### config.mk
export PLATFORM = asap7
export DESIGN_NAME = pkg_chip
export DESIGN_NICKNAME = d
export VERILOG_FILES = /design/src/rtl/pkg_defs.sv /design/src/rtl/pkg_csum.sv /design/src/rtl/pkg_chip.sv
export SDC_FILE = /design/constraint.sdc
export NUM_CORES = 1
export LEC_CHECK = 0
export ABC_AREA = 1
export BUFFER_PORTS_ARGS = -buffer_cell BUFx2_ASAP7_75t_R
export CAP_MARGIN = 40
export CORE_MARGIN = 2.5
export CORE_UTILIZATION = 45
export CORNER = TC
export DETAILED_ROUTE_END_ITERATION = 6
export GPL_TIMING_DRIVEN = 0
export PLACE_DENSITY = 0.75
export SYNTH_ARGS = -nofsm -noshare
export SYNTH_HDL_FRONTEND = slang
export SYNTH_SLANG_ARGS = --single-unit
### constraint.sdc
# times in ps, capacitances in fF
create_clock -name clk_sys -period 320 [get_ports clk_sys]
set_input_delay 0 -clock clk_sys [delete_from_list [all_inputs] [get_ports clk_sys]]
set_output_delay 0 -clock clk_sys [all_outputs]
set_load 1 [all_outputs]
### src/rtl/pkg_defs.sv
// ============================================================================
//  Module      : pkg_defs (package)
//  Description : Shared framing constants for the chip-data packer and the
//                package assembler: FSM state encodings, default header byte
//                and default payload length.
//  Optional    : none in this file (PKG_CHIP_CSUM_EN is consumed by pkg_chip)
//  Revision    : 1.0 - initial release
// ============================================================================
`default_nettype none

package pkg_defs;

    // Framing FSM encodings (3-bit registered state)
    localparam logic [2:0] S_IDLE = 3'h0;
    localparam logic [2:0] S_HEAD = 3'h1;
    localparam logic [2:0] S_SEQ  = 3'h2;
    localparam logic [2:0] S_READ = 3'h3;
    localparam logic [2:0] S_LOAD = 3'h4;
    localparam logic [2:0] S_PAY  = 3'h5;
    localparam logic [2:0] S_CSUM = 3'h6;
    localparam logic [2:0] S_DONE = 3'h7;

    // Framing defaults shared with the package assembler
    localparam int         PKT_LEN_DEFAULT  = 16;
    localparam logic [7:0] HDR_BYTE_DEFAULT = 8'hA5;

endpackage

`default_nettype wire

### src/rtl/pkg_csum.sv
// ============================================================================
//  Module      : pkg_csum
//  Description : 8-bit modulo-256 accumulator with synchronous clear and
//                add-enable. Clear has priority over add.
//  Ports       : clk    - clock
//                rst    - asynchronous active-high reset
//                clr    - zero the accumulator
//                add_en - add din into the accumulator
//                din    - addend
//                sum    - current accumulator value
//  Revision    : 1.0 - initial release
// ============================================================================
`default_nettype none

module pkg_csum (
    input  logic       clk,
    input  logic       rst,
    input  logic       clr,
    input  logic       add_en,
    input  logic [7:0] din,
    output logic [7:0] sum
);

    logic [7:0] r_sum;

    always_ff @(posedge clk or posedge rst) begin
        if (rst) begin
            r_sum <= 8'h00;
        end else if (clr) begin
            r_sum <= 8'h00;
        end else if (add_en) begin
            r_sum <= r_sum + din;
        end
    end

    assign sum = r_sum;

endmodule

`default_nettype wire

### src/rtl/pkg_chip.sv
// ============================================================================
//  Module      : pkg_chip
//  Description : Chip-data packer. On a fire_pchip pulse it drains PKT_LEN
//                bytes from the chip buffer and emits a framed packet
//                (header, sequence, payload[, checksum]) on a valid/ready
//                byte stream, then pulses done_pchip for one cycle.
//  Optional    : `define PKG_CHIP_CSUM_EN adds a trailing checksum byte
//                (sum mod 256 of sequence and payload bytes). Without it the
//                packet ends on the last payload byte.
//  Ports       : clk_sys     - system clock
//                rst         - asynchronous active-high reset
//                fire_pchip  - start pulse (ignored unless idle)
//                done_pchip  - one-cycle completion pulse
//                pcbuf_empty - chip buffer empty flag
//                pcbuf_rd    - chip buffer read strobe (data next cycle)
//                pcbuf_q     - chip buffer read data
//                pkt_data    - packet byte
//                pkt_vld     - pkt_data valid
//                pkt_rdy     - downstream ready
//                pkt_sof     - header byte marker
//                pkt_eof     - last byte marker
//                busy        - high whenever not idle
//  Revision    : 1.0 - initial release
// ============================================================================
`default_nettype none

module pkg_chip
    import pkg_defs::*;
#(
    parameter int         PKT_LEN  = PKT_LEN_DEFAULT,
    parameter logic [7:0] HDR_BYTE = HDR_BYTE_DEFAULT
) (
    input  logic       clk_sys,
    input  logic       rst,
    input  logic       fire_pchip,
    output logic       done_pchip,
    input  logic       pcbuf_empty,
    output logic       pcbuf_rd,
    input  logic [7:0] pcbuf_q,
    output logic [7:0] pkt_data,
    output logic       pkt_vld,
    input  logic       pkt_rdy,
    output logic       pkt_sof,
    output logic       pkt_eof,
    output logic       busy
);

    localparam logic [7:0] C_PKT_LEN = 8'(PKT_LEN);

    logic [2:0] r_state;
    logic [7:0] r_seq_cnt;
    logic [7:0] r_byte_cnt;
    logic [7:0] r_pay;
    logic       w_hs;
    logic       w_last_pay;

    assign w_hs       = pkt_vld & pkt_rdy;
    assign w_last_pay = (r_byte_cnt == C_PKT_LEN);

`ifdef PKG_CHIP_CSUM_EN
    logic [7:0] w_csum;
    logic       w_csum_clr;
    logic       w_csum_add;
    logic [7:0] w_csum_din;

    // Sequence byte is summed on its handshake; payload bytes as they are
    // captured from the buffer. The header is never summed.
    assign w_csum_clr = (r_state == S_IDLE) & fire_pchip;
    assign w_csum_add = ((r_state == S_SEQ) & w_hs) | (r_state == S_LOAD);
    assign w_csum_din = (r_state == S_SEQ) ? r_seq_cnt : pcbuf_q;

    pkg_csum u_csum (
        .clk    (clk_sys),
        .rst    (rst),
        .clr    (w_csum_clr),
        .add_en (w_csum_add),
        .din    (w_csum_din),
        .sum    (w_csum)
    );
`endif

    always_ff @(posedge clk_sys or posedge rst) begin
        if (rst) begin
            r_state    <= S_IDLE;
            r_seq_cnt  <= 8'h00;
            r_byte_cnt <= 8'h00;
            r_pay      <= 8'h00;
        end else begin
            case (r_state)
                S_IDLE: begin
                    if (fire_pchip) begin
                        r_state    <= S_HEAD;
                        r_byte_cnt <= 8'h00;
                    end
                end
                S_HEAD: begin
                    if (w_hs) r_state <= S_SEQ;
                end
                S_SEQ: begin
                    if (w_hs) r_state <= S_READ;
                end
                S_READ: begin
                    // Read strobe equals ~pcbuf_empty here, so leaving READ
                    // always means exactly one read is in flight.
                    if (!pcbuf_empty) r_state <= S_LOAD;
                end
                S_LOAD: begin
                    r_pay      <= pcbuf_q;
                    r_byte_cnt <= r_byte_cnt + 8'h01;
                    r_state    <= S_PAY;
                end
                S_PAY: begin
                    if (w_hs) begin
                        if (w_last_pay) begin
`ifdef PKG_CHIP_CSUM_EN
                            r_state <= S_CSUM;
`else
                            r_state <= S_DONE;
`endif
                        end else begin
                            r_state <= S_READ;
                        end
                    end
                end
`ifdef PKG_CHIP_CSUM_EN
                S_CSUM: begin
                    if (w_hs) r_state <= S_DONE;
                end
`endif
                S_DONE: begin
                    r_seq_cnt <= r_seq_cnt + 8'h01;
                    r_state   <= S_IDLE;
                end
                default: begin
                    r_state <= S_IDLE;
                end
            endcase
        end
    end

    // Outputs decode purely from state and held registers, so they stay
    // stable for as long as the state waits on pkt_rdy.
    always_comb begin
        pkt_data   = 8'h00;
        pkt_vld    = 1'b0;
        pkt_sof    = 1'b0;
        pkt_eof    = 1'b0;
        pcbuf_rd   = 1'b0;
        done_pchip = 1'b0;
        case (r_state)
            S_HEAD: begin
                pkt_data = HDR_BYTE;
                pkt_vld  = 1'b1;
                pkt_sof  = 1'b1;
            end
            S_SEQ: begin
                pkt_data = r_seq_cnt;
                pkt_vld  = 1'b1;
            end
            S_READ: begin
                pcbuf_rd = ~pcbuf_empty;
            end
            S_PAY: begin
                pkt_data = r_pay;
                pkt_vld  = 1'b1;
`ifndef PKG_CHIP_CSUM_EN
                pkt_eof  = w_last_pay;
`endif
            end
`ifdef PKG_CHIP_CSUM_EN
            S_CSUM: begin
                pkt_data = w_csum;
                pkt_vld  = 1'b1;
                pkt_eof  = 1'b1;
            end
`endif
            S_DONE: begin
                done_pchip = 1'b1;
            end
            default: begin
                pkt_data = 8'h00;
            end
        endcase
    end

    assign busy = (r_state != S_IDLE);

endmodule

`default_nettype wire

==> results of run 1 <==
==> area by class of cell <==
class,instances,area (sq um)
tie cells,27,1.18
plain buffers,6,0.729
clock buffers,3,0.219
multi-input cells,126,13.0
repair buffers,59,4.30
flip-flops and latches,27,10.2
well taps,54,1.57
inverters,33,1.66
clock inverters,1,0.0875
fillers,325,21.8
==> worst max-delay path by stage <==
stage / start / end / slack [ps]
4_1_cts: r_state[1]$_DFFE_PP0P_ / pkt_data[6] / 41
2_1_floorplan: r_state[1]$_DFFE_PP0P_ / r_byte_cnt[4]$_DFFE_PP0P_ / 73
3_5_place_dp: r_state[1]$_DFFE_PP0P_ / r_byte_cnt[4]$_DFFE_PP0P_ / 54
3_3_place_gp: r_state[1]$_DFFE_PP0P_ / r_byte_cnt[4]$_DFFE_PP0P_ / 56
6_report: r_state[1]$_DFFE_PP0P_ / pkt_data[6] / 41
5_1_grt: r_state[1]$_DFFE_PP0P_ / pkt_data[6] / 33
==> layout by cell type (no fill, tap or decap), types with 2 or more instances in the layout <==
master,n
TIEHIx1,27
NAND3x1,2
AO21x1,14
AO32x1,9
NOR3x1,2
NOR2x1,32
OR3x1,2
AND2x2,3
NOR2x2,2
BUFx3,2
OAI21x1,8
OA21x2,3
XOR2x2,7
AOI21x1,9
NAND2x1,25
BUFx2,64
AND3x1,2
NAND2x2,2
DFFASRHQNx1,27
INVx4,2
INVx1,28
==> routing by layer <==
metal / share of wire, % / routed length (um) / vias to the layer above
M7: 0 / 0 / -
M6: 0 / 0 / 0
M5: 4.7 / 23 / 0
M4: 5.3 / 26 / 23
M3: 52 / 258 / 60
M2: 37 / 185 / 1011
M1: - / - / 761
==> power by group through the flow <==
stage / sequential (mW) / combinational, mW / clock [mW]
2_1_floorplan: 0.170 / 0.252 / 0
3_3_place_gp: 0.173 / 0.300 / 0
3_5_place_dp: 0.173 / 0.302 / 0
4_1_cts: 0.170 / 0.333 / 0.0448
5_1_grt: 0.173 / 0.351 / 0.0476
6_report: 0.170 / 0.331 / 0.0440
==> through the flow <==
| stage | util [%] | instances |
|---|---|---|
| 2_1_floorplan | - | 219 |
| 3_3_place_gp | 55.3 | 299 |
| 3_5_place_dp | 55.3 | 299 |
| 4_1_cts | 60.2 | 336 |
| 5_1_grt | 60.2 | 336 |
| 6_report | 60.2 | 336 |
==> timing repair <==
action / CTS / global route
setup buffers: 0 / 0
endpoints found under the hold margin: 18 / 0
hold buffers: 33 / 0
==> state kept, by name, indices dropped and copies added (netlist names) <==
| name | cells |
|---|---|
| r_seq_cnt | 8 |
| r_state | 3 |
| r_pay | 8 |
| r_byte_cnt | 8 |
==> cell families (layout without fill, tap and decap cells) <==
| logic type | count (synthesis) | count (layout) | synth area share (%) |
|---|---|---|---|
| xor+xnor | 7 | 7 | 4.38 |
| buf+inv | 39 | 102 | 9.32 |
| simple gates | 75 | 75 | 27.9 |
| flops | 27 | 27 | 39.9 |
| compound gates | 44 | 44 | 18.3 |
| other cells | 1 | 27 | 0.171 |
==> worst min-delay path, delay by kind of cell <==
| kind | cells | cell delay [ps] |
|---|---|---|
| compound gates | 1 | 9 |
| buf+inv | 2 | 33 |
| simple gates | 2 | 36 |
==> flow_summary.toml, run 1 <==
[outcome]
outcome = "finished clean"

[setup_path]
reg2reg_slack_ps = 45
r2r-start = "r_state[1]$_DFFE_PP0P_"
critPathSlowestCell = "DFFASRHQNx1"
critical_path_buf_inv_count = 2
critPathMaxFanout = 6
r2r_end = "r_pay[5]$_DFFE_PP0P_"
endpoint_kind = "primary output"
critical-path-top-delay-family = "flip-flops"
cp_data_arrival_time_ps = 279
crit_required_ps = 320
crit_cells = 5
cp_slowest_stage_delay_ps = 107
critPathLaunchType = "flop"
critical_path_class = "reg2out"
cp_cell_sequence = "INVx5 -> NAND2x1 -> NOR2x1 -> AO32x1 -> BUFx2"
r2r.worst_path.cells = 6

[synth]
async_flop_share_pct = 100
synth_top_area_share_pct = 39.9
postSynthAreaPerCell_sq_um = 0.133
synth_top_cell_by_area = "DFFASRHQNx1"
ys_ff_latch = 27
ys_types = 31
yosys.cell_count.top_type = "NOR2x1"
ys_top_cells_by_count = "32 x NOR2x1, 28 x INVx1, 27 x DFFASRHQNx1, 25 x NAND2x1, 14 x AO21x1"
synth-seq-area-share_pct = 39.9
synth_flop_cell = "DFFASRHQNx1"
syn_inst = 193
netlist_top_cells_area = "DFFASRHQNx1 40%, NOR2x1 11%, NAND2x1 8.5%, AO21x1 4.8%, INVx1 4.8%"
ys_warn_count = 1
synth_area_sq_um = 25.6

[drt]
wl_per_cell_um = 1.47
vias = 1855
route.detailed.drc = 0
firstDrtPassIters = 4
first_iter_violations = 46
vias_per_cell = 5.52
ant_nets = 0
wl_um = 494

[die]
dieArea_sq_um = 157
core_sq_um = 54.7
dieHeight_um = 12.5
rows = 27
die_w_um = 12.5
initial_utilization_pct = 46.9
io_pins = 27

[sta]
finalHoldViolCount = 0
fin_crit_sh_pct = 87.1
setup_viol = 0
worst_pin_slew_ps = 233
slew-limit-headroom_pct = 27.3
clock_skew_ps = 6.86
rsz0062_at_grt = "no"
fin_setup_tns_ps = 0
period_needed_ps = 279
drv_slew = 0
holdWs_ps = 2.25
fmax_mhz = 3590
finalWorstSetupSlack_ps = 41.4

[pwr]
intPower_mw = 0.295
power_mw = 0.545
sw_frac_of_total_pct = 45.8
clock_power_share_pct = 8.1
combinationalPowerShare_pct = 60.7
p_seq_share_pct = 31.2
cellLeakagePower_nw = 22.9
p_per_area_mw_per_mm2 = 16500
switchingPower_mw = 0.249
ir_drop_mv = 3.55

[clocking]
clkTransAtPathRegs_ps = 47
cts_made_buffers = 3
cts_resized = 0
clk_latency_ps = 54
cts_tree = "done"
cts-root-buf = "BUFx2"
clock_path_buffers = 2
htree_levels = 1
cts_num_sinks = 27

[placed_design]
place_ws_ps = 54.3
place_congestion = 0.527
place_area_sq_um = 30.3
io_buffers = 26
hpwl_um = 371

[hold_path]
worstHoldStart = "pcbuf_empty"
whs_path_depth = 5
hold_class = "in2reg"
min_to = "r_state[1]$_DFFE_PP0P_"

[global_routing]
grt_max_degree = 28
gr-usage-all-layers_pct = 3.91
use_m2_pct = 7.93
grt_use_m3_pct = 8.38
use_m4_pct = 0.888
grt_pass1_vias = 1813
busiest_layer = "M3"
grt_pass1_wl_um = 830
grt_overflow = 0

[run]
maxCapViolCount = 0

[cells_and_area]
diodes = 0
syn_to_final_growth_pct = 28.5
nets = 296
layout-drive-gt1-share_pct = 33.3
fin_area_sq_um = 33.0
Note: power is estimated with default switching activity, not from simulation.
==> run 2, diff against run 1 <==
--- a/config.mk
+++ b/config.mk
@@ -5,7 +5,6 @@
 export SDC_FILE = /design/constraint.sdc
 export NUM_CORES = 1
 export LEC_CHECK = 0
-export ABC_AREA = 1
 export BUFFER_PORTS_ARGS = -buffer_cell BUFx2_ASAP7_75t_R
 export CAP_MARGIN = 40
 export CORE_MARGIN = 2.5
@@ -13,7 +12,7 @@
 export CORNER = TC
 export DETAILED_ROUTE_END_ITERATION = 6
 export GPL_TIMING_DRIVEN = 0
-export PLACE_DENSITY = 0.75
+export PLACE_DENSITY = 0.76
 export SYNTH_ARGS = -nofsm -noshare
 export SYNTH_HDL_FRONTEND = slang
 export SYNTH_SLANG_ARGS = --single-unit
==> run 2 against run 1 <==
The flow now finishes with violations (hold timing). Critical path depth increased by 1. Sequential power barely moved. Sequential cell count unchanged. Sequential share of layout area up 4.4 points. Largest power group unchanged.
==> flow_summary.toml, run 2 <==
[pwr]
p_per_area_mw_per_mm2 = 17000
ir_drop_mv = 3.39
cellLeakagePower_nw = 19.3

[drt]
vias = 1710
firstDrtPassIters = 4
dr_wl_m4_um = 35
m2_length_um = 159
first_iter_violations = 46
ant_nets = 0
wl_m3_um = 248
wl_um = 466
vias_per_cell = 6.00
route.detailed.drc = 0
wl_per_cell_um = 1.64

[cells_and_area]
layout_commonest_cell = "BUFx2"
layout_common_cells = "70 x BUFx2, 27 x DFFASRHQNx1, 27 x TIEHIx1"
diodes = 0
layout-drive-gt1-share_pct = 41.7
fin_area_sq_um = 28.9
reg.largest.list = "r_byte_cnt (8), r_pay (8), r_seq_cnt (8)"
nets = 249
syn_to_final_growth_pct = 32.7

[sta]
setup_viol = 0
fmax_mhz = 3320
period_needed_ps = 302
slew-limit-headroom_pct = 30.0
rsz0062_at_grt = "no"
worst_pin_slew_ps = 224
clock_skew_ps = 4.91
fin_crit_sh_pct = 94.3
holdWs_ps = -0.248
fin_setup_tns_ps = 0
finalHoldViolCount = 2
drv_slew = 0

[clocking]
cts_resized = 0
cts-root-buf = "BUFx2"
cts_tree = "done"
cts_made_buffers = 3
postCtsSetupRepairBufs = 0
clk_latency_ps = 51
clock_path_buffers = 2
cts_num_sinks = 27
htree_levels = 1
clkTransAtPathRegs_ps = 45

[setup_path]
critical_path_class = "reg2out"
critPathLaunchType = "flop"
cp_data_arrival_time_ps = 302
endpoint_kind = "primary output"
critPathMaxFanout = 10
cp_cell_sequence = "BUFx2 -> INVx1 -> NAND2x1 -> INVx1 -> AND4x1 -> BUFx2"
critPathSlowestCell = "DFFASRHQNx1"
cp_slowest_stage_delay_ps = 75
crit_required_ps = 320
reg2reg_slack_ps = 36

[placed_design]
io_buffers = 26
place_congestion = 0.531
hpwl_um = 345
place_area_sq_um = 26.3

[die]
rows = 25
initial_utilization_pct = 46.7
dieArea_sq_um = 143
core_sq_um = 46.7
dieHeight_um = 12.0
io_pins = 27
die_w_um = 12.0

[synth]
ys_types = 22
synth_top_cell_by_area = "DFFASRHQNx1"
ys_warn_count = 1
synth_area_sq_um = 21.8
ys_ff_latch = 27
synth-seq-area-share_pct = 47.0
async_flop_share_pct = 100
postSynthAreaPerCell_sq_um = 0.148
syn_inst = 147
ys_top_cells_by_count = "27 x DFFASRHQNx1, 16 x NAND2x1, 13 x OAI21x1, 12 x INVx1"
netlist_top_cells_area = "DFFASRHQNx1 47%, OAI21x1 7.0%, NAND2x1 6.4%, OA21x2 4.7%, XOR2x2 4.4%"
synth_flop_cell = "DFFASRHQNx1"
synth_top_area_share_pct = 47.0
yosys.cell_count.top_type = "DFFASRHQNx1"

[global_routing]
grt_pass1_wl_um = 753
grt_overflow = 0
gr-usage-all-layers_pct = 4.11
grt_pass1_vias = 1528
grt_max_degree = 28

[hold_path]
hold_class = "in2async"

[outcome]
violations = "hold timing"
outcome = "finished, violations left"

[run]
maxCapViolCount = 0
==> run 2: kinds of logic after synthesis <==
group,after synthesis,share of synthesized area [%]
xor+xnor,7,5.16
other cells,1,0.201
flops,27,47.0
compound gates,41,21.2
simple gates,51,21.3
buf+inv,20,5.09
==> run 2: critical path: cells and delay by family (launching register included) <==
kind / cells / cell delay, ps
simple gates: 2 / 62
buf+inv: 4 / 111
flops: 1 / 75
==> run 2: per-layer routing <==
metal,global-route usage (%),share of wire (%)
M2,8.18,34
M3,8.96,53
M4,1.49,7.5
M5,1.14,4.9
M6,0,0
M7,0,0
==> run 2: final cells by class <==
class                   instances  area, sq um
clock buffers                   4        0.292
fillers                       267         17.8
multi-input cells              99         10.4
plain buffers                   8        0.583
tie cells                      27         1.18
flip-flops and latches         27         10.2
inverters                      12        0.525
repair buffers                 58         4.23
well taps                      50         1.46
==> run 2: power by group <==
part / internal, mW / switching [mW] / leakage, nW
Sequential: 0.135 / 0.0347 / 4.46
Clock: 0.0128 / 0.0293 / 0.273
Combinational: 0.143 / 0.135 / 14.6
Total: 0.291 / 0.199 / 19.3
==> run 2: path summary, 6_finish.rpt <==
| kind | startpoint | end | cells past startpoint |
|---|---|---|---|
| hold / removal | rst | r_seq_cnt[2]$_DFFE_PP0P_ | 2 |
| setup reg to reg | r_state[2]$_DFFE_PP0P_ | r_pay[7]$_DFFE_PP0P_ | 7 |
| max in group asynchronous | rst | r_byte_cnt[7]$_DFFE_PP0P_ | 2 |
| min in group clk_sys | pcbuf_empty | r_state[2]$_DFFE_PP0P_ | 5 |
| hold reg to reg | r_byte_cnt[6]$_DFFE_PP0P_ | r_byte_cnt[6]$_DFFE_PP0P_ | 1 |
| setup / recovery | r_state[0]$_DFFE_PP0P_ | pkt_eof | 6 |
==> run 2: through the flow <==
stage	total power, mW	setup slack, ps	util [%]	instances
6_report	0.490	18.4	61.9	285
3_5_place_dp	0.422	45.6	56.3	249
5_1_grt	0.508	11.0	61.9	285
3_3_place_gp	0.419	46.4	56.3	249
2_1_floorplan	0.368	54.7	-	173
4_1_cts	0.489	21.7	61.9	285
==> run 2: repair_timing <==
| item | in CTS | in global routing |
|---|---|---|
| endpoints found under the setup margin | 0 | 0 |
| hold buffers | 32 | 0 |
| endpoints found under the hold margin | 17 | 0 |
